This run uses the IHP SG13G2 PDK with a modified .lib file. The gates' delay, capacitance and power values were changed, so the results differ from those of the original IHP SG13G2. The other PDK files (.lef, .gds, wire RC) are unchanged.

--- src/rtl/rs_alloc_ctrl_pkg.sv ---
// Shared definitions for the reservation-station allocation controller.
// Purpose : per-RS-type entry-count constants used as parameter defaults,
//           plus the dispatch slot-mode encoding used by the entry steering.
// Ports   : none (package).
package rs_alloc_ctrl_pkg;

    // Entry counts / index widths per reservation-station type.
    localparam int RS_ALU_ENT_NUM    = 8;
    localparam int RS_ALU_ENT_SEL    = 3;
    localparam int RS_MUL_ENT_NUM    = 4;
    localparam int RS_MUL_ENT_SEL    = 2;
    localparam int RS_LDST_ENT_NUM   = 8;
    localparam int RS_LDST_ENT_SEL   = 3;
    localparam int RS_BRANCH_ENT_NUM = 4;
    localparam int RS_BRANCH_ENT_SEL = 2;

    // Which dispatch slots target this RS this cycle, as {req2, req1}.
    typedef enum logic [1:0] {
        SLOT_NONE   = 2'b00,
        SLOT_1_ONLY = 2'b01,
        SLOT_2_ONLY = 2'b10,
        SLOT_BOTH   = 2'b11
    } slot_mode_e;

endpackage

--- src/rtl/rs_rrselect.sv ---
// Round-robin selector.
// Purpose : picks the first set bit of vec at or above ptr, wrapping past
//           the top index back to 0.
// Ports   : vec   - candidate bit vector
//           ptr   - starting index of the search
//           valid - any bit of vec set
//           sel   - chosen index (0 when valid=0)
module rs_rrselect #(
    parameter int ENT_NUM = 8,
    parameter int ENT_SEL = 3
) (
    input  logic [ENT_NUM-1:0] vec,
    input  logic [ENT_SEL-1:0] ptr,
    output logic               valid,
    output logic [ENT_SEL-1:0] sel
);

    logic               found;
    logic [ENT_SEL-1:0] idx;

    always_comb begin
        valid = |vec;
        sel   = '0;
        found = 1'b0;
        idx   = '0;
        for (int i = 0; i < ENT_NUM; i++) begin
            // ENT_NUM is a power of two, so the index addition wraps on its own.
            idx = ptr + ENT_SEL'(i);
            if (!found && vec[idx]) begin
                sel   = idx;
                found = 1'b1;
            end
        end
    end

endmodule

--- src/rtl/rs_alloc_ctrl.sv ---
// Reservation-station allocation / issue controller.
// Purpose : tracks entry occupancy, hands out up to two free entries per
//           cycle to the dispatch slots (all-or-nothing), and selects one
//           busy+ready entry per cycle for issue in round-robin order.
// Ports   : clk, reset (async, active-low)
//           req1/req2/req_num  - dispatch requests and their count
//           stall_in, kill     - dispatch stall, full flush
//           ready_vec          - per-entry operands-ready
//           issue_ack          - functional unit takes issue_sel
//           allocatable, we1/we2, alloc_ent1/alloc_ent2 - allocation result
//           busy_vec, free_cnt - registered occupancy state
//           issue_valid, issue_sel - issue selection
module rs_alloc_ctrl
    import rs_alloc_ctrl_pkg::*;
#(
    parameter int ENT_NUM = RS_ALU_ENT_NUM,
    parameter int ENT_SEL = RS_ALU_ENT_SEL
) (
    input  logic               clk,
    input  logic               reset,
    input  logic               req1,
    input  logic               req2,
    input  logic [1:0]         req_num,
    input  logic               stall_in,
    input  logic               kill,
    input  logic [ENT_NUM-1:0] ready_vec,
    input  logic               issue_ack,
    output logic               allocatable,
    output logic               we1,
    output logic               we2,
    output logic [ENT_SEL-1:0] alloc_ent1,
    output logic [ENT_SEL-1:0] alloc_ent2,
    output logic [ENT_NUM-1:0] busy_vec,
    output logic [ENT_SEL:0]   free_cnt,
    output logic               issue_valid,
    output logic [ENT_SEL-1:0] issue_sel
);

    localparam int CW = ENT_SEL + 1;

    logic [ENT_NUM-1:0] busy_q, busy_d;
    logic [CW-1:0]      free_cnt_q, free_cnt_d;
    logic [ENT_SEL-1:0] rr_ptr_q, rr_ptr_d;

    logic [ENT_SEL-1:0] free_a, free_b;
    logic               found_a, found_b;
    logic               fire;
    slot_mode_e         mode;
    logic [ENT_NUM-1:0] candidates;
    logic               cand_valid;
    logic [ENT_SEL-1:0] cand_sel;
    logic               issue_fire;

    // Lowest (A) and second-lowest (B) free entries from registered state only,
    // so entries released this cycle are not reused until the next one.
    always_comb begin
        free_a  = '0;
        free_b  = '0;
        found_a = 1'b0;
        found_b = 1'b0;
        for (int i = 0; i < ENT_NUM; i++) begin
            if (!busy_q[i]) begin
                if (!found_a) begin
                    free_a  = ENT_SEL'(i);
                    found_a = 1'b1;
                end else if (!found_b) begin
                    free_b  = ENT_SEL'(i);
                    found_b = 1'b1;
                end
            end
        end
    end

    // All-or-nothing: if both slots cannot be served, neither is.
    assign allocatable = (free_cnt_q >= CW'(req_num));
    assign fire        = allocatable & ~stall_in & ~kill;
    assign we1         = req1 & fire;
    assign we2         = req2 & fire;
    assign mode        = slot_mode_e'({req2, req1});

    always_comb begin
        alloc_ent1 = '0;
        alloc_ent2 = '0;
        case (mode)
            SLOT_BOTH: begin
                alloc_ent1 = free_a;
                alloc_ent2 = free_b;
            end
            SLOT_1_ONLY: alloc_ent1 = free_a;
            SLOT_2_ONLY: alloc_ent2 = free_a;
            default: ;
        endcase
    end

    // Only registered occupancy feeds issue: no same-cycle alloc-to-issue path.
    assign candidates = busy_q & ready_vec;

    rs_rrselect #(
        .ENT_NUM (ENT_NUM),
        .ENT_SEL (ENT_SEL)
    ) u_rrselect (
        .vec   (candidates),
        .ptr   (rr_ptr_q),
        .valid (cand_valid),
        .sel   (cand_sel)
    );

    assign issue_valid = cand_valid & ~kill;
    assign issue_sel   = cand_sel;
    assign issue_fire  = issue_valid & issue_ack;

    // Allocated entries are free and issued ones busy, so the set and clear
    // below never touch the same bit.
    always_comb begin
        busy_d     = busy_q;
        free_cnt_d = free_cnt_q;
        rr_ptr_d   = rr_ptr_q;
        if (kill) begin
            busy_d     = '0;
            free_cnt_d = CW'(ENT_NUM);
            rr_ptr_d   = '0;
        end else begin
            if (we1) busy_d[alloc_ent1] = 1'b1;
            if (we2) busy_d[alloc_ent2] = 1'b1;
            if (issue_fire) begin
                busy_d[issue_sel] = 1'b0;
                rr_ptr_d          = issue_sel + 1'b1;
            end
            free_cnt_d = free_cnt_q + CW'(issue_fire) - CW'(we1) - CW'(we2);
        end
    end

    always_ff @(posedge clk or negedge reset) begin
        if (!reset) begin
            busy_q     <= '0;
            free_cnt_q <= CW'(ENT_NUM);
            rr_ptr_q   <= '0;
        end else begin
            busy_q     <= busy_d;
            free_cnt_q <= free_cnt_d;
            rr_ptr_q   <= rr_ptr_d;
        end
    end

    assign busy_vec = busy_q;
    assign free_cnt = free_cnt_q;

endmodule

--- config.mk ---
export PLATFORM = ihp-sg13g2
export DESIGN_NAME = rs_alloc_ctrl
export DESIGN_NICKNAME = d
export VERILOG_FILES = /design/src/rtl/rs_alloc_ctrl_pkg.sv /design/src/rtl/rs_rrselect.sv /design/src/rtl/rs_alloc_ctrl.sv
export SDC_FILE = /design/constraint.sdc
export NUM_CORES = 1
export LEC_CHECK = 0
export ABC_AREA = 0
export ABC_CLOCK_PERIOD_IN_PS = 2850
export BUFFER_PORTS_ARGS = -buffer_cell sg13g2_buf_4
export CELL_PAD_IN_SITES_DETAIL_PLACEMENT = 1
export CELL_PAD_IN_SITES_GLOBAL_PLACEMENT = 1
export CORE_ASPECT_RATIO = 1.75
export CORE_MARGIN = 22
export CORE_UTILIZATION = 30
export CTS_CLUSTER_DIAMETER = 200
export DETAILED_ROUTE_END_ITERATION = 7
export GPL_TIMING_DRIVEN = 0
export HOLD_SLACK_MARGIN = 0.12
export LIB_FILES = /design/modified/sg13g2_stdcell_typ_1p20V_25C.lib
export PLACE_DENSITY = 0.56
export SLEW_MARGIN = 20
export SYNTH_ARGS = -nofsm -noshare
export SYNTH_HDL_FRONTEND = slang
export SYNTH_HIERARCHICAL = 1
export SYNTH_SLANG_ARGS = --single-unit
--- constraint.sdc ---
create_clock -name clk -period 2.85 [get_ports clk]
set_clock_uncertainty 0.05 [all_clocks]
set_input_delay 0.57 -clock clk [delete_from_list [all_inputs] [get_ports clk]]
set_output_delay 0.57 -clock clk [all_outputs]
set_load 0.01 [all_outputs]
--- ihp-sg13g2_excerpts/config.mk ---
# Excerpt of ihp-sg13g2/config.mk
# A value set with ?= is a default, which the design's own settings replace.
export DONT_USE_CELLS += \
sg13g2_lgcp_1 \
sg13g2_sighold \
sg13g2_slgcp_1 \
sg13g2_dfrbp_2
export IO_PLACER_V ?= Metal2
export IO_PLACER_H ?= Metal3
export CORE_MARGIN ?= 17.5
export PLACE_DENSITY ?= 0.65
export MIN_ROUTING_LAYER    ?= Metal2
export MAX_ROUTING_LAYER    ?= Metal5
--- ihp-sg13g2_excerpts/tech.lef ---
# Excerpt of ihp-sg13g2/lef/sg13g2_tech.lef
LAYER Metal1
  TYPE ROUTING ;
  DIRECTION HORIZONTAL ;
  PITCH 0.42 ;
  WIDTH 0.16 ;
END Metal1
LAYER Metal2
  TYPE ROUTING ;
  DIRECTION VERTICAL ;
  PITCH 0.48 ;
  WIDTH 0.20 ;
END Metal2
LAYER Metal3
  TYPE ROUTING ;
  DIRECTION HORIZONTAL ;
  PITCH 0.42 ;
  WIDTH 0.20 ;
END Metal3
LAYER Metal4
  TYPE ROUTING ;
  DIRECTION VERTICAL ;
  PITCH 0.48 ;
  WIDTH 0.20 ;
END Metal4
LAYER Metal5
  TYPE ROUTING ;
  DIRECTION HORIZONTAL ;
  PITCH 0.42 ;
  WIDTH 0.20 ;
END Metal5
# Excerpt of ihp-sg13g2/lef/sg13g2_stdcell.lef
SITE CoreSite
  CLASS CORE ;
  SIZE 0.48 BY 3.78 ;
END CoreSite
--- ihp-sg13g2_excerpts/setRC.tcl ---
# Excerpt of ihp-sg13g2/setRC.tcl
# Resistance in kohm and capacitance in pF, per um of wire. Final timing uses extracted values instead.
set_layer_rc -layer Metal2 -resistance 2.53519E-03 -capacitance 1.69121E-04
set_layer_rc -layer Metal3 -resistance 1.54329E-03 -capacitance 1.82832E-04
set_layer_rc -layer Metal4 -resistance 6.31424E-04 -capacitance 1.66454E-04
set_layer_rc -layer Metal5 -resistance 6.84051E-04 -capacitance 8.57431E-05
set_wire_rc -signal -resistance 2.07259E-03 -capacitance 1.73072E-04
set_wire_rc -clock -resistance 2.48603E-03 -capacitance 1.44812E-04
--- ihp-sg13g2_excerpts/modified/cells.lib ---
/* Modified .lib (not the original IHP SG13G2 values) */
/* Excerpt of the modified library that the flow read. It holds, for a selection of cell families,
   the type with the most total area after synthesis of the first run. Some cells of the worst setup
   path after synthesis of the first run are included. Delay tables are given for some arcs of that
   path, cut to the rows and columns near its slews and loads. Where several tables fit an arc's
   edges, the slowest sets its delay; tables that set no delay on this path are left out. The other
   tables are samples, cut to their first index points. Other cells, attributes and tables are
   omitted. */
/* /design/modified/sg13g2_stdcell_typ_1p20V_25C.lib (modified) */
library (sg13g2_stdcell_typ_1p20V_25C) {
  delay_model : table_lookup;
  capacitive_load_unit (1,pf);
  leakage_power_unit : "1pW";
  time_unit : "1ns";
  voltage_unit : "1V";
  nom_voltage : 1.2;
  power_lut_template (POWER_7x7ds1) {
    variable_1 : input_transition_time;
    variable_2 : total_output_net_capacitance;
  }
  lu_table_template (TIMING_DELAY_7x7ds1) {
    variable_1 : input_net_transition;
    variable_2 : total_output_net_capacitance;
  }
  power_lut_template (passive_POWER_7x1ds1) {
    variable_1 : input_transition_time;
  }
  cell (sg13g2_a221oi_1) {
    area : 14.5152;
    cell_leakage_power : 74.1923;
    pin (Y) {
      direction : "output";
      function : "!((A1*A2)+(B1*B2)+C1)";
      timing () {
        related_pin : "A1";
        timing_sense : negative_unate;
        timing_type : combinational;
        when : "(A2 * B1 * !B2 * !C1)";
        cell_rise (TIMING_DELAY_7x7ds1) {
          index_1 ("0.0186, 0.0966");
          index_2 ("0.001, 0.0234");
          values ( \
            "0.113197, 0.325791", \
            "0.143245, 0.358068" \
          );
        }
      }
      internal_power () {
        related_pin : "C1";
        rise_power (POWER_7x7ds1) {
          index_1 ("0.0186, 0.0966, 0.174");
          index_2 ("0.001, 0.0234, 0.039");
          values ( \
            "0.00565316, 0.00612715, 0.00612873", \
            "0.00543582, 0.00576463, 0.00581709", \
            "0.00563999, 0.00577214, 0.00572683" \
          );
        }
      }
    }
    pin (A1) {
      direction : "input";
      capacitance : 0.00293688;
    }
    pin (A2) {
      direction : "input";
      capacitance : 0.00297245;
    }
    pin (B1) {
      direction : "input";
      capacitance : 0.00289528;
    }
    pin (B2) {
      direction : "input";
      capacitance : 0.00299038;
    }
    pin (C1) {
      direction : "input";
      capacitance : 0.00282734;
    }
  }
  cell (sg13g2_and2_1) {
    area : 9.072;
    cell_leakage_power : 116.969;
    pin (X) {
      direction : "output";
      function : "(A*B)";
      internal_power () {
        related_pin : "B";
        rise_power (POWER_7x7ds1) {
          index_1 ("0.0186, 0.0966, 0.174");
          index_2 ("0.001, 0.0234");
          values ( \
            "0.011681, 0.0122827", \
            "0.0113125, 0.0118511", \
            "0.0112454, 0.0116943" \
          );
        }
      }
    }
    pin (A) {
      direction : "input";
      capacitance : 0.00216118;
    }
    pin (B) {
      direction : "input";
      capacitance : 0.0021557;
    }
  }
  cell (sg13g2_and3_1) {
    area : 12.7008;
    pin (X) {
      direction : "output";
      function : "(A*B*C)";
      timing () {
        related_pin : "A";
        timing_sense : positive_unate;
        timing_type : combinational;
        cell_rise (TIMING_DELAY_7x7ds1) {
          index_1 ("0.0186, 0.0966, 0.174");
          index_2 ("0.001, 0.0234");
          values ( \
            "0.121366, 0.223436", \
            "0.164295, 0.267054", \
            "0.195546, 0.300378" \
          );
        }
      }
    }
    pin (A) {
      direction : "input";
      capacitance : 0.00215536;
    }
    pin (B) {
      direction : "input";
      capacitance : 0.00213725;
    }
    pin (C) {
      direction : "input";
      capacitance : 0.00214411;
    }
  }
  cell (sg13g2_buf_8) {
    area : 23.5872;
    cell_leakage_power : 443.322;
    pin (X) {
      direction : "output";
      function : "A";
      timing () {
        related_pin : "A";
        timing_sense : positive_unate;
        timing_type : combinational;
        cell_rise (TIMING_DELAY_7x7ds1) {
          index_1 ("0.0186, 0.0966, 0.174");
          index_2 ("0.001, 0.1872, 0.312");
          values ( \
            "0.0536356, 0.123563, 0.165675", \
            "0.0899314, 0.160987, 0.202956", \
            "0.113545, 0.186486, 0.228365" \
          );
        }
      }
    }
    pin (A) {
      direction : "input";
      capacitance : 0.00788052;
    }
  }
  cell (sg13g2_dfrbpq_1) {
    area : 48.9888;
    cell_leakage_power : 316.52;
    pin (Q) {
      direction : "output";
      function : "IQ";
      timing () {
        related_pin : "CLK";
        timing_sense : non_unate;
        timing_type : rising_edge;
        cell_rise (TIMING_DELAY_7x7ds1) {
          index_1 ("0.0186, 0.0966");
          index_2 ("0.001, 0.0234");
          values ( \
            "0.153186, 0.217125", \
            "0.190005, 0.254508" \
          );
        }
      }
    }
    pin (CLK) {
      direction : "input";
      capacitance : 0.00304665;
      internal_power () {
        rise_power (passive_POWER_7x1ds1) {
          index_1 ("0.0186, 0.0966, 0.174");
          values ( \
            "0.0165702, 0.0159907, 0.0160303" \
          );
        }
      }
    }
    pin (D) {
      direction : "input";
      capacitance : 0.00156158;
    }
    pin (RESET_B) {
      direction : "input";
      capacitance : 0.00559533;
    }
    ff (IQ,IQN) {
      clear : "RESET_B'";
      clocked_on : "CLK";
      next_state : "D";
    }
  }
  cell (sg13g2_inv_1) {
    area : 5.4432;
    cell_leakage_power : 46.6224;
    pin (Y) {
      direction : "output";
      function : "!(A)";
      timing () {
        related_pin : "A";
        timing_sense : negative_unate;
        timing_type : combinational;
        cell_rise (TIMING_DELAY_7x7ds1) {
          index_1 ("0.0186, 0.0966, 0.174");
          index_2 ("0.001, 0.0234");
          values ( \
            "0.0211816, 0.0874438", \
            "0.0410284, 0.1312", \
            "0.0509431, 0.165861" \
          );
        }
      }
    }
    pin (A) {
      direction : "input";
      capacitance : 0.00318287;
    }
  }
  cell (sg13g2_mux2_1) {
    area : 18.144;
    cell_leakage_power : 157.657;
    pin (X) {
      direction : "output";
      function : "(!S*A0)+(S*A1)";
    }
    pin (A0) {
      direction : "input";
      capacitance : 0.00283616;
    }
    pin (A1) {
      direction : "input";
      capacitance : 0.0029423;
    }
    pin (S) {
      direction : "input";
      capacitance : 0.00515132;
    }
  }
  cell (sg13g2_mux2_2) {
    area : 19.9584;
    pin (X) {
      direction : "output";
      function : "(!S*A0)+(S*A1)";
      timing () {
        related_pin : "A0";
        timing_sense : positive_unate;
        timing_type : combinational;
        cell_fall (TIMING_DELAY_7x7ds1) {
          index_1 ("0.0186, 0.0966");
          index_2 ("0.001, 0.0468");
          values ( \
            "0.10913, 0.191224", \
            "0.140051, 0.222358" \
          );
        }
      }
    }
    pin (A0) {
      direction : "input";
      capacitance : 0.00282752;
    }
    pin (A1) {
      direction : "input";
      capacitance : 0.00293278;
    }
    pin (S) {
      direction : "input";
      capacitance : 0.00514302;
    }
  }
  cell (sg13g2_nand3_1) {
    area : 9.072;
    cell_leakage_power : 44.4642;
    pin (Y) {
      direction : "output";
      function : "!(A*B*C)";
      timing () {
        related_pin : "B";
        timing_sense : negative_unate;
        timing_type : combinational;
        cell_rise (TIMING_DELAY_7x7ds1) {
          index_1 ("0.0186, 0.0966");
          index_2 ("0.001, 0.0234, 0.039");
          values ( \
            "0.0286511, 0.0903024, 0.132329", \
            "0.0553356, 0.13233, 0.175492" \
          );
        }
      }
    }
    pin (A) {
      direction : "input";
      capacitance : 0.0025054;
    }
    pin (B) {
      direction : "input";
      capacitance : 0.00261826;
    }
    pin (C) {
      direction : "input";
      capacitance : 0.00259188;
    }
  }
  cell (sg13g2_nor3_1) {
    area : 9.072;
    cell_leakage_power : 57.0505;
    pin (Y) {
      direction : "output";
      function : "!(A+B+C)";
      timing () {
        related_pin : "A";
        timing_sense : negative_unate;
        timing_type : combinational;
        cell_rise (TIMING_DELAY_7x7ds1) {
          index_1 ("0.0186, 0.0966, 0.174");
          index_2 ("0.001, 0.0234, 0.039");
          values ( \
            "0.0775343, 0.278358, 0.416263", \
            "0.103363, 0.306014, 0.444352", \
            "0.11905, 0.32793, 0.466484" \
          );
        }
      }
    }
    pin (A) {
      direction : "input";
      capacitance : 0.00343252;
    }
    pin (B) {
      direction : "input";
      capacitance : 0.00344538;
    }
    pin (C) {
      direction : "input";
      capacitance : 0.00330459;
    }
  }
  cell (sg13g2_o21ai_1) {
    area : 9.072;
    cell_leakage_power : 58.2544;
    pin (Y) {
      direction : "output";
      function : "!((A1+A2)*B1)";
      timing () {
        related_pin : "A2";
        timing_sense : negative_unate;
        timing_type : combinational;
        cell_fall (TIMING_DELAY_7x7ds1) {
          index_1 ("0.0186, 0.0966, 0.174");
          index_2 ("0.001, 0.0234");
          values ( \
            "0.0389292, 0.132336", \
            "0.0619399, 0.167054", \
            "0.0745186, 0.195675" \
          );
        }
      }
    }
    pin (A1) {
      direction : "input";
      capacitance : 0.00337155;
    }
    pin (A2) {
      direction : "input";
      capacitance : 0.0033406;
    }
    pin (B1) {
      direction : "input";
      capacitance : 0.00320963;
    }
  }
  cell (sg13g2_or2_1) {
    area : 9.072;
    cell_leakage_power : 44.809;
    pin (X) {
      direction : "output";
      function : "(A+B)";
      timing () {
        related_pin : "A";
        timing_sense : positive_unate;
        timing_type : combinational;
        cell_rise (TIMING_DELAY_7x7ds1) {
          index_1 ("0.0186, 0.0966, 0.174");
          index_2 ("0.001, 0.0234, 0.039");
          values ( \
            "0.079477, 0.172501, 0.233741", \
            "0.131878, 0.225639, 0.286955", \
            "0.165671, 0.260658, 0.321916" \
          );
        }
      }
    }
    pin (A) {
      direction : "input";
      capacitance : 0.00281437;
    }
    pin (B) {
      direction : "input";
      capacitance : 0.00261872;
    }
  }
  cell (sg13g2_xnor2_1) {
    area : 14.5152;
    cell_leakage_power : 97.3835;
    pin (Y) {
      direction : "output";
      function : "!(A^B)";
      timing () {
        related_pin : "A";
        timing_sense : non_unate;
        timing_type : combinational;
        cell_rise (TIMING_DELAY_7x7ds1) {
          index_1 ("0.0186, 0.0966, 0.174");
          index_2 ("0.001, 0.0234");
          values ( \
            "0.0728908, 0.249796", \
            "0.109797, 0.292901", \
            "0.132723, 0.330132" \
          );
        }
      }
    }
    pin (A) {
      direction : "input";
      capacitance : 0.00573423;
    }
    pin (B) {
      direction : "input";
      capacitance : 0.00519008;
    }
  }
}
# results with the modified .lib
Use of the excerpt's cells after synthesis of the first run.
Cells by type: dfrbpq_1 (count 15, total area 734.8 um2); and2_1 (count 28, total area 254.0 um2); a221oi_1 (count 15, total area 217.7 um2); o21ai_1 (count 24, total area 217.7 um2); mux2_1 (count 11, total area 199.6 um2); nor3_1 (count 21, total area 190.5 um2); buf_8 (count 7, total area 165.1 um2); nand3_1 (count 17, total area 154.2 um2); xnor2_1 (count 8, total area 116.1 um2); and3_1 (count 9, total area 114.3 um2); mux2_2 (count 4, total area 79.8 um2); inv_1 (count 11, total area 59.9 um2); or2_1 (count 5, total area 45.4 um2); other types (23) (count 154, total area 1674.3 um2); total (count 329, total area 4223.5 um2).

Cell delays on the worst setup path before layout of the first run. No wires, ideal clock.

Path type: in2out. Arrival at the input port: 0.5700 ns.

Arc by arc: and2_1 (pins B->X, edges fall->fall, input slew 0.0000 ns, fanout 6, load 0.0177 pF, arc delay 0.1280 ns); mux2_2 (pins A0->X, edges fall->fall, input slew 0.0857 ns, fanout 7, load 0.0204 pF, arc delay 0.1705 ns); a221oi_1 (pins A1->Y, edges fall->rise, input slew 0.0586 ns, fanout 3, load 0.0074 pF, arc delay 0.1899 ns); and3_1 (pins A->X, edges rise->rise, input slew 0.1710 ns, fanout 2, load 0.0049 pF, arc delay 0.2125 ns); and4_1 (pins D->X, edges rise->rise, input slew 0.0584 ns, fanout 1, load 0.0035 pF, arc delay 0.2204 ns); o21ai_1 (pins A2->Y, edges rise->fall, input slew 0.0553 ns, fanout 3, load 0.0075 pF, arc delay 0.0786 ns); nand3_1 (pins B->Y, edges fall->rise, input slew 0.0681 ns, fanout 1, load 0.0022 pF, arc delay 0.0493 ns); and4_1 (pins B->X, edges rise->rise, input slew 0.0413 ns, fanout 6, load 0.0277 pF, arc delay 0.3129 ns).

Arrival time: 1.9321 ns. Data required time: 2.2300 ns. Path slack: 0.2979 ns.

# results with the modified .lib
==> results.sh, run 1 <==
export IMPL_status="complete, no violations"
export IMPL_fin_nets=427
export IMPL_worst_path_max_fanout=7
export IMPL_synth_seq_cells=15
export IMPL_syn_area_mm2=0.00422
export IMPL_wl_per_cell_um=31.7
export IMPL_hold_viol=0
export IMPL_cp_num_buf_inv=2
export IMPL_first_iter_violations=157
export IMPL_numCtsBuffers=5
export IMPL_layout_drive_gt1_share=0.225
export IMPL_drcViolationCount=0
export IMPL_powerDensity_mw_per_mm2=178
export IMPL_pwr_share_clk=0.294
export IMPL_dieArea_mm2=0.0269
export IMPL_place_congestion=0.494
export IMPL_synth_seq_area_share=0.174
export IMPL_dr_wl_metal3_um=4180
export IMPL_cp_startpoint="ready_vec[0]"
export IMPL_core_region_area_mm2=0.0138
export IMPL_synth_top_flop_cell="dfrbpq_1"
export IMPL_first_pass_iters=4
export IMPL_critPathKind="in2out"
export IMPL_syn_num_nets=346
export IMPL_max_slew_margin=0.875
export IMPL_setup_ws_ns=0.0847
export IMPL_syn_to_final_growth_pct=24.7
export IMPL_cts_sink_count=15
export IMPL_worstHoldPathType="reg2reg"
export IMPL_comb_power_share=0.225
export IMPL_clk_latency_ns=0.13
export IMPL_grt_usage=0.0667
export IMPL_cts_path_max_buffers=2
export IMPL_yosysTopAreaCell="dfrbpq_1"
export IMPL_ys_warn_count=4
export IMPL_tightest_slew_ns=0.314
export IMPL_layout_cells_non_filler=409
export IMPL_cp_end_kind="primary output"
export IMPL_cp_data_arrival_time_ns=2.15
export IMPL_dieHeight_um=201
export IMPL_cp_top_family="simple AND/OR/NAND/NOR gates"
export IMPL_critPathLaunchType="input port"
export IMPL_vias=2724
export IMPL_crit_slowest_cell="or3_2"
export IMPL_via_per_inst=6.66
export IMPL_pin_count=42
export IMPL_yosys_top_cells_area="dfrbpq_1, and2_1, a221oi_1"
export IMPL_worstHoldStart="rr_ptr_q[1]$_DFFE_PN0P_"
export IMPL_grt_pass1_vias=2710
export IMPL_drv_fanout=0
export IMPL_wl_um=13000
export IMPL_cts_tree="done"
export IMPL_fin_crit_ns=2.77
export IMPL_finalMaxSlewViolations=0
export IMPL_p_sw_frac=0.165
export IMPL_die_x_um=134
export IMPL_top_layer_used="Metal4"
export IMPL_post_synth_top_area_fraction=0.174
export IMPL_nWellTaps=0
export IMPL_switchingPower_uw=155
export IMPL_wl_metal4_um=676
export IMPL_ant_nets=0
export IMPL_antenna_found_initial=0
export IMPL_n_antenna_cell=0
export IMPL_syn_inst=329
export IMPL_period_share=0.970
export IMPL_htree_num_levels=2
export IMPL_leakagePower_uw=0.418
export IMPL_grt_pass1_wl_um=19400
export IMPL_placed_cells=389
export IMPL_max_clock_freq_mhz=362
export IMPL_path_cells="buf_4, and2_1, mux4_1, nor2_1, or3_2, and4_1, o21ai_1, nand3_1, and2_2, buf_4"
export IMPL_overflow=0
export IMPL_drt_metal2_wl_um=8100
export IMPL_clkTransAtPathRegs_ns=0.02
export IMPL_rr_startpoint="rr_ptr_q[2]$_DFFE_PN0P_"
export IMPL_final_util=0.381
export IMPL_start_util=0.305
export IMPL_internal_power_uw=783
export IMPL_num_rows=41
export IMPL_grt_max_degree=9
export IMPL_crit_path_max_incr_delay_ns=0.28
export IMPL_ir_drop_mv=9.14
export IMPL_numPortBuffers=38
export IMPL_setup_viol=0
export IMPL_cap_viol_max_count=0
export IMPL_synth_distinct_cells=36
export IMPL_dp_hpwl_um=10900
export IMPL_tns_ns=0
export IMPL_dp_slack_ns=-0.381
export IMPL_seq_power_share=0.482
export IMPL_clockRootBuffer="buf_8"
export IMPL_worstPathRequired_ns=2.23
export IMPL_crit_top_cell="buf_4"
export IMPL_syn_avg_cell_area_um2=12.8
==> layer usage <==
layer	GRT usage	up-vias
Metal5	0	-
Metal4	0.00125	0
Metal3	0.0719	63
Metal2	0.213	1278
Metal1	-	1383
==> final cells by class <==
type                       count  area [um2]
timing repair buffer          74         855
fill                        1051        8570
clock inverter                 1        5.44
inverter                      11        59.9
clock buffer                   5         118
multi-input combinational    281        3140
buffer                        22         359
sequential                    15         735
==> layout by cell type (no fill, tap or decap), types with 3 or more instances in the layout <==
cell type,Yosys,final
and2_2,2,9
inv_1,11,12
buf_8,7,13
xnor2_1,8,8
and2_1,28,21
mux2_2,4,5
nand2_1,21,20
and3_1,9,9
nor3_1,21,20
a21oi_1,18,18
or2_1,5,5
nand3b_1,7,7
buf_4,1,40
dfrbpq_1,15,15
a21o_1,4,4
nor2b_1,16,15
xor2_1,3,3
nor2_1,21,20
nand4_1,4,4
mux2_1,11,10
buf_1,11,35
nor4_1,6,3
nand2b_1,12,12
and4_2,2,3
buf_2,1,11
mux4_1,5,5
nand3_1,17,17
o21ai_1,24,24
a221oi_1,15,15
a22oi_1,11,11
nor4_2,0,3
==> tightest hold or removal path: cells and delay by family (launching register included) <==
family | cells | cell delay, ns
simple gates | 1 | 0.06
compound gates | 1 | 0.04
flops | 1 | 0.20
==> sequential cells by signal, indices dropped and copies added (netlist names) <==
signal	count
busy_vec	8
free_cnt	4
rr_ptr_q	3
==> cells in the mapped netlist, types with 5 or more instances <==
cell / instances
buf_1: 11
nor2b_1: 16
nor2_1: 21
and3_1: 9
nor4_1: 6
a21oi_1: 18
mux2_1: 11
xnor2_1: 8
nand3b_1: 7
o21ai_1: 24
mux4_1: 5
or2_1: 5
nand2b_1: 12
nand3_1: 17
buf_8: 7
inv_1: 11
nor3_1: 21
nand2_1: 21
and2_1: 28
dfrbpq_1: 15
a221oi_1: 15
a22oi_1: 11
==> per-stage QoR <==
step                total power [uW]  hold slack, ns  instance area (um2)
CTS                              938           0.283                 5150
finish                           939           0.279                 5270
global route                     969           0.304                 5270
global placement                 649           0.276                 4780
detailed placement               658           0.276                 4940
floorplan                        569           0.259                 4220
==> cell families after synthesis <==
kind of cell,Yosys count,synth area share
compound gates,72,0.182
flops,15,0.174
simple gates,178,0.396
buf+inv,33,0.0992
xor+xnor,11,0.0378
mux,20,0.111
==> worst paths after layout <==
kind	to	slack (ns)	depth (start not counted)
worst min register to register	rr_ptr_q[1]$_DFFE_PN0P_	0.28	2
worst min-delay path	rr_ptr_q[1]$_DFFE_PN0P_	0.28	2
worst max-delay path	issue_sel[0]	0.08	10
min in group asynchronous	rr_ptr_q[2]$_DFFE_PN0P_	0.82	2
max in group asynchronous	busy_vec[5]$_DFF_PN0_	1.65	3
worst max register to register	busy_vec[5]$_DFF_PN0_	0.23	16
==> power groups by stage <==
stage / logic, uW / clock network, uW / registers, uW
after floorplan: 114 / 0 / 456
after global placement: 192 / 0 / 457
after detailed placement: 202 / 0 / 456
after CTS: 206 / 279 / 453
after global routing: 228 / 289 / 453
final: 211 / 276 / 453
==> timing repair <==
| action | in CTS | in global routing |
|---|---|---|
| hold buffers | 0 | 0 |
| setup buffers | 6 | 8 |
| pin swaps | 7 | 8 |
| setup endpoints to repair | 12 | 10 |
| gates resized for setup | 12 | 13 |
Note: power is estimated with default switching activity, not from simulation.
==> run 2: changes to the inputs <==
Settings changed: SYNTH_HIERARCHICAL 1 to not set.
# results with the modified .lib
==> run 2 against run 1 <==
  * Global-route usage shrank 0.73 points
  * Synthesized cell count shrank 10%
  * Sequential share of layout area increased by 1.2 points
  * Via count is 8.1% lower
  * Clock-buffer cell count unchanged
  * Hold slack improved by 0.016 ns
  * Die area down 5.6%
  * Largest cell class unchanged
==> results.sh, run 2 <==
export IMPL_worst_path_max_fanout=8
export IMPL_fin_nets=392
export IMPL_synth_distinct_cells=37
export IMPL_dp_hpwl_um=9560
export IMPL_wl_um=11500
export IMPL_synth_xor_area_share=0.0261
export IMPL_cp_startpoint="rr_ptr_q[1]$_DFFE_PN0P_"
export IMPL_synth_seq_area_share=0.189
export IMPL_powerDensity_mw_per_mm2=178
export IMPL_cts_path_max_buffers=2
export IMPL_multi_input_area_mm2=0.00281
export IMPL_clockRootBuffer="buf_8"
export IMPL_overflow=0
export IMPL_drv_fanout=0
export IMPL_cp_data_arrival_time_ns=2.15
export IMPL_hold_viol=0
export IMPL_rr_startpoint="rr_ptr_q[1]$_DFFE_PN0P_"
export IMPL_dr_wl_metal3_um=3910
export IMPL_syn_area_mm2=0.00390
export IMPL_layout_cells_non_filler=374
export IMPL_cts_sink_count=15
export IMPL_setup_viol=0
export IMPL_layout_drive_gt1_share=0.193
export IMPL_wl_per_cell_um=30.7
export IMPL_ir_drop_mv=2.29
export IMPL_tightest_slew_ns=0.308
export IMPL_worstPathRequired_ns=2.23
export IMPL_register_area_um2=735
export IMPL_synth_comb_area_leader="simple AND/OR/NAND/NOR gates"
export IMPL_synth_compound_area_share=0.190
export IMPL_syn_inst=296
export IMPL_core_region_area_mm2=0.0127
export IMPL_max_clock_freq_mhz=361
export IMPL_drt_metal2_wl_um=6790
export IMPL_synth_seq_cells=15
export IMPL_yosys_area_share_simple=0.313
export IMPL_yosysTopAreaCell="dfrbpq_1"
export IMPL_critPathLaunchType="flop"
export IMPL_numCtsBuffers=5
export IMPL_ys_warn_count=1
export IMPL_antenna_found_initial=0
export IMPL_synth_top_flop_cell="dfrbpq_1"
export IMPL_reg2reg_slack_ns=0.45
export IMPL_grt_pass1_wl_um=17000
export IMPL_largest_reg_flops=8
export IMPL_num_rows=39
export IMPL_fin_crit_ns=2.77
export IMPL_holdBufCountCts=0
export IMPL_placed_cells=354
export IMPL_worstHoldPathType="reg2reg"
export IMPL_numPortBuffers=39
export IMPL_r2r_end="busy_vec[4]$_DFF_PN0_"
export IMPL_ant_nets=0
export IMPL_wl_metal4_um=778
export IMPL_synthMostInstantiatedCell="nand2_1"
export IMPL_max_slew_margin=0.877
export IMPL_syn_avg_cell_area_um2=13.2
export IMPL_leakagePower_uw=0.375
export IMPL_grt_max_degree=9
export IMPL_start_util=0.308
export IMPL_place_congestion=0.515
export IMPL_clkTransAtPathRegs_ns=0.02
export IMPL_rsz0062_at_grt="yes"
export IMPL_yosys_top_cells_area="dfrbpq_1, mux4_1, a21oi_1"
export IMPL_grt_usage=0.0594
export IMPL_r2r_cells=13
export IMPL_crit_end="issue_sel[1]"
export IMPL_clk_latency_ns=0.13
export IMPL_final_cell_mix="buf_4, buf_1, a21oi_1, nand2_1, and2_1"
export IMPL_drcViolationCount=0
export IMPL_finalMaxSlewViolations=0
export IMPL_nWellTaps=0
export IMPL_critPathKind="reg2out"
export IMPL_syn_to_final_growth_pct=24.4
export IMPL_grt_pass1_vias=2443
export IMPL_cap_viol_max_count=0
export IMPL_final_common_cell="buf_4"
export IMPL_status="complete, no violations"
export IMPL_fillers=974
export IMPL_synthMuxAreaShare=0.189
export IMPL_period_share=0.971
export IMPL_die_x_um=130
export IMPL_synth_common_cells="nand2_1, a21oi_1, and2_1"
export IMPL_first_pass_iters=4
export IMPL_total_power_uw=863
export IMPL_cts_tree="done"
export IMPL_via_per_inst=6.69
export IMPL_dieHeight_um=195
export IMPL_dieArea_mm2=0.0254
export IMPL_htree_num_levels=2
export IMPL_post_synth_top_area_fraction=0.189
export IMPL_syn_num_nets=313
export IMPL_vias=2502
export IMPL_n_antenna_cell=0
export IMPL_cp_end_kind="primary output"
export IMPL_first_iter_violations=205
export IMPL_pin_count=42
## run 2: changes by cell type after synthesis, moves of 4 or more
cell,delta
nand2_1,+8
and3_1,-8
nand3_1,-11
and2_1,-5
nor2b_1,-5
nor2_1,-7
mux4_1,+9
buf_8,-6
a21oi_1,+8
nor3_1,-17
buf_2,+6
inv_1,+7
a221oi_1,-6
or2_1,+4
## run 2: per-stage QoR
stage	utilization	TNS (ns)	hold slack [ns]	instance area, um2	worst slack (ns)
finish	0.383	0	0.295	4850	0.0833
global route	0.383	-0.202	0.315	4850	-0.108
CTS	0.373	0	0.296	4730	0.0154
detailed placement	0.363	0	0.288	4600	0.0142
global placement	0.352	0	0.292	4460	0.0854
floorplan	-	0	0.278	3900	0.497
## run 2: how the worst min path moves through the flow
stage,start,to,slack (ns),depth (start not counted)
2_1_floorplan,free_cnt[3]$_DFF_PN1_,free_cnt[3]$_DFF_PN1_,0.28,2
3_3_place_gp,free_cnt[3]$_DFF_PN1_,free_cnt[3]$_DFF_PN1_,0.29,2
3_5_place_dp,busy_vec[1]$_DFF_PN0_,busy_vec[1]$_DFF_PN0_,0.29,2
4_1_cts,busy_vec[1]$_DFF_PN0_,busy_vec[1]$_DFF_PN0_,0.30,2
5_1_grt,busy_vec[1]$_DFF_PN0_,busy_vec[1]$_DFF_PN0_,0.32,2
6_report,busy_vec[1]$_DFF_PN0_,busy_vec[1]$_DFF_PN0_,0.29,2
## run 2: timing repair
action                                  CTS  global route
cloned                                    0             0
pin swaps                                 0             1
gates resized for setup                   2             6
endpoints found under the setup margin    2             3
setup buffers                             0            14
## run 2: layout make-up
type / instances / area share
clock inverter: 1 / 0.00112
sequential: 15 / 0.152
timing repair buffer: 72 / 0.168
clock buffer: 5 / 0.0243
multi-input combinational: 238 / 0.579
inverter: 19 / 0.0225
buffer: 24 / 0.0531
## run 2: where the power goes
| group | total, uW | switching (uW) | internal, uW |
|---|---|---|---|
| registers | 448 | 5.17 | 443 |
| logic | 144 | 53.7 | 90.5 |
| clock network | 271 | 57.4 | 214 |
| total | 863 | 116 | 747 |
## run 2: per-layer routing
metal	vias to the layer above	share of wire	GRT usage
Metal1	1237	-	-
Metal2	1168	0.59	0.181
Metal3	97	0.34	0.0702
Metal4	0	0.068	0.00109
Metal5	-	0	0
## run 2: cell families after synthesis
group,after synthesis
xor+xnor,7
mux,25
compound gates,72
buf+inv,43
simple gates,134
flops,15
## run 2: worst max-delay path, cell delays in order, from the launching register on
cell and delay (ns):
dfrbpq_1 0.20, buf_16 0.08, buf_2 0.15, and2_2 0.22, xnor2_1 0.16, buf_2 0.12, buf_1 0.09, mux2_2 0.20
and2_1 0.14, o21ai_1 0.08, nand3b_1 0.12, a22oi_1 0.10, buf_1 0.11, buf_2 0.13, inv_1 0.05, buf_4 0.07
==> run 3: changes to the inputs <==
Settings changed: ABC_CLOCK_PERIOD_IN_PS 2850 to 2800, PLACE_DENSITY 0.56 to 0.64.
Clock period 2.85 ns to 2.8 ns, I/O delays scaled along.
# results with the modified .lib
==> run 3 against run 2 <==
  * Sequential power is 2% higher
  * Combinational power is 3% higher
  * Hold slack hardly changed
  * Final area is 0.22% lower
  * Critical path depth is 2 lower
  * Register-to-register slack better by 0.05 ns
  * Via count is 4.0% lower
  * First-iteration DRC count is 12% lower
  * Sequential cell count stayed put
==> results.sh, run 3 (synthesized netlist as in run 2, its figures left out) <==
export IMPL_cp_num_buf_inv=6
export IMPL_grt_pass1_vias=2416
export IMPL_ant_nets=0
export IMPL_setup_viol=0
export IMPL_cts_path_max_buffers=2
export IMPL_overflow=0
export IMPL_wl_metal4_um=643
export IMPL_cap_viol_max_count=0
export IMPL_grt_usage=0.0584
export IMPL_via_per_inst=6.48
export IMPL_worstPathRequired_ns=2.19
export IMPL_place_congestion=0.523
export IMPL_tightest_slew_ns=0.274
export IMPL_dieHeight_um=195
export IMPL_placed_cells=354
export IMPL_cp_end_kind="primary output"
export IMPL_syn_to_final_growth_pct=24.1
export IMPL_grt_pass1_wl_um=16800
export IMPL_dp_hpwl_um=9500
export IMPL_max_clock_freq_mhz=371
export IMPL_cts_tree="done"
export IMPL_wl_um=11100
export IMPL_pin_count=42
export IMPL_critPathLaunchType="input port"
export IMPL_largest_reg_flops=8
export IMPL_fillers=973
export IMPL_dp_slack_ns=0.00734
export IMPL_drcViolationCount=0
export IMPL_clkTransAtPathRegs_ns=0.02
export IMPL_clk_latency_ns=0.13
export IMPL_holdBufCountCts=0
export IMPL_finalMaxSlewViolations=0
export IMPL_fin_crit_ns=2.70
export IMPL_final_cell_mix="buf_4, buf_1, a21oi_1, nand2_1, and2_1"
export IMPL_worst_path_max_fanout=8
export IMPL_status="complete, no violations"
export IMPL_setup_ws_ns=0.101
export IMPL_final_common_cell="buf_4"
export IMPL_dieArea_mm2=0.0254
export IMPL_dr_wl_metal3_um=3730
export IMPL_ir_drop_mv=4.10
export IMPL_vias=2403
export IMPL_layout_cells_non_filler=371
export IMPL_first_iter_violations=180
export IMPL_antenna_found_initial=0
export IMPL_crit_path_max_incr_delay_ns=0.26
export IMPL_leakagePower_uw=0.376
export IMPL_grt_max_degree=9
export IMPL_start_util=0.308
export IMPL_design_area_mm2=0.00484
export IMPL_core_region_area_mm2=0.0127
export IMPL_clockRootBuffer="buf_8"
export IMPL_wl_per_cell_um=29.9
export IMPL_worstHoldPathType="reg2reg"
export IMPL_cts_sink_count=15
export IMPL_num_rows=39
export IMPL_drt_metal2_wl_um=6730
export IMPL_die_x_um=130
export IMPL_path_cells="buf_4, nand2_1, mux4_1, buf_1, mux2_2, and2_1, o21ai_1, nand3b_1, a22oi_1, buf_1, buf_2, inv_1, buf_4"
export IMPL_first_pass_iters=4
export IMPL_powerDensity_mw_per_mm2=182
export IMPL_placed_area_mm2=0.00460
export IMPL_cp_data_arrival_time_ns=2.09
export IMPL_fin_nets=389
export IMPL_nWellTaps=0
export IMPL_crit_slowest_cell="mux4_1"
export IMPL_htree_num_levels=2
export IMPL_hold_viol=0
export IMPL_multi_input_area_mm2=0.00282
export IMPL_max_slew_margin=0.891
export IMPL_critPathKind="in2out"
export IMPL_cp_top_family="buffers and inverters"
export IMPL_n_antenna_cell=0
export IMPL_drv_fanout=0
export IMPL_numCtsBuffers=5
export IMPL_period_share=0.964
export IMPL_layout_drive_gt1_share=0.197
export IMPL_register_area_um2=735
export IMPL_numPortBuffers=39
## run 3: cell types whose count changed in the layout (fill, tap and decap cells not counted), sizes merged
cell | before | now
buf | 101 | 98
## run 3: stage by stage
stage          power (uW)  utilization  setup TNS [ns]  hold slack (ns)
6_report              882        0.382               0            0.294
5_1_grt               904        0.382         -0.0390            0.319
4_1_cts               884        0.374               0            0.297
3_5_place_dp          607        0.363               0            0.291
3_3_place_gp          601        0.352               0            0.291
2_1_floorplan         541            -               0            0.278
## run 3: per-layer routing
layer / part of all wire / global-route usage / vias up
Metal1: - / - / 1233
Metal2: 0.61 / 0.180 / 1105
Metal3: 0.34 / 0.0668 / 65
Metal4: 0.058 / 0.00200 / 0
Metal5: 0 / 0 / -
## run 3: worst reg2reg max path, stage by stage, from the launching register on
cell and delay, ns:
dfrbpq_1 0.20, buf_16 0.08, buf_4 0.12, buf_1 0.10
buf_1 0.18, buf_1 0.16, buf_1 0.19, mux4_1 0.16
nand3b_1 0.09, o21ai_1 0.06, a221oi_1 0.17, buf_2 0.13
nand2_2 0.11, and2_1 0.16, a221oi_1 0.19
## run 3: path summary, 6_finish.rpt
kind                                    startpoint                      end  slack (ns)  cells past startpoint
max                                   ready_vec[3]             issue_sel[1]        0.10                     13
max reg2reg                rr_ptr_q[1]$_DFFE_PN0P_    busy_vec[4]$_DFF_PN0_        0.50                     14
min                          busy_vec[1]$_DFF_PN0_    busy_vec[1]$_DFF_PN0_        0.29                      2
min reg2reg                  busy_vec[1]$_DFF_PN0_    busy_vec[1]$_DFF_PN0_        0.29                      2
min in group asynchronous                    reset  rr_ptr_q[1]$_DFFE_PN0P_        0.79                      2
max in group asynchronous                    reset    busy_vec[1]$_DFF_PN0_        1.87                      2
## run 3: layout make-up
cell class / count / area share
sequential: 15 / 0.152
inverter: 19 / 0.0225
timing repair buffer: 69 / 0.165
multi-input combinational: 238 / 0.582
buffer: 24 / 0.0529
clock buffer: 5 / 0.0244
clock inverter: 1 / 0.00113
## run 3: timing repair
| item | 4_1_cts | 5_1_grt |
|---|---|---|
| pin swaps | 0 | 5 |
| setup buffers | 0 | 11 |
| resized for setup | 3 | 7 |
| gates cloned | 0 | 0 |
| setup endpoints to repair | 3 | 3 |
## run 3: power breakdown
part	total, uW	switching [uW]	internal (uW)
Combinational	148	54.9	93.4
Sequential	456	5.24	451
Clock	278	60.2	218
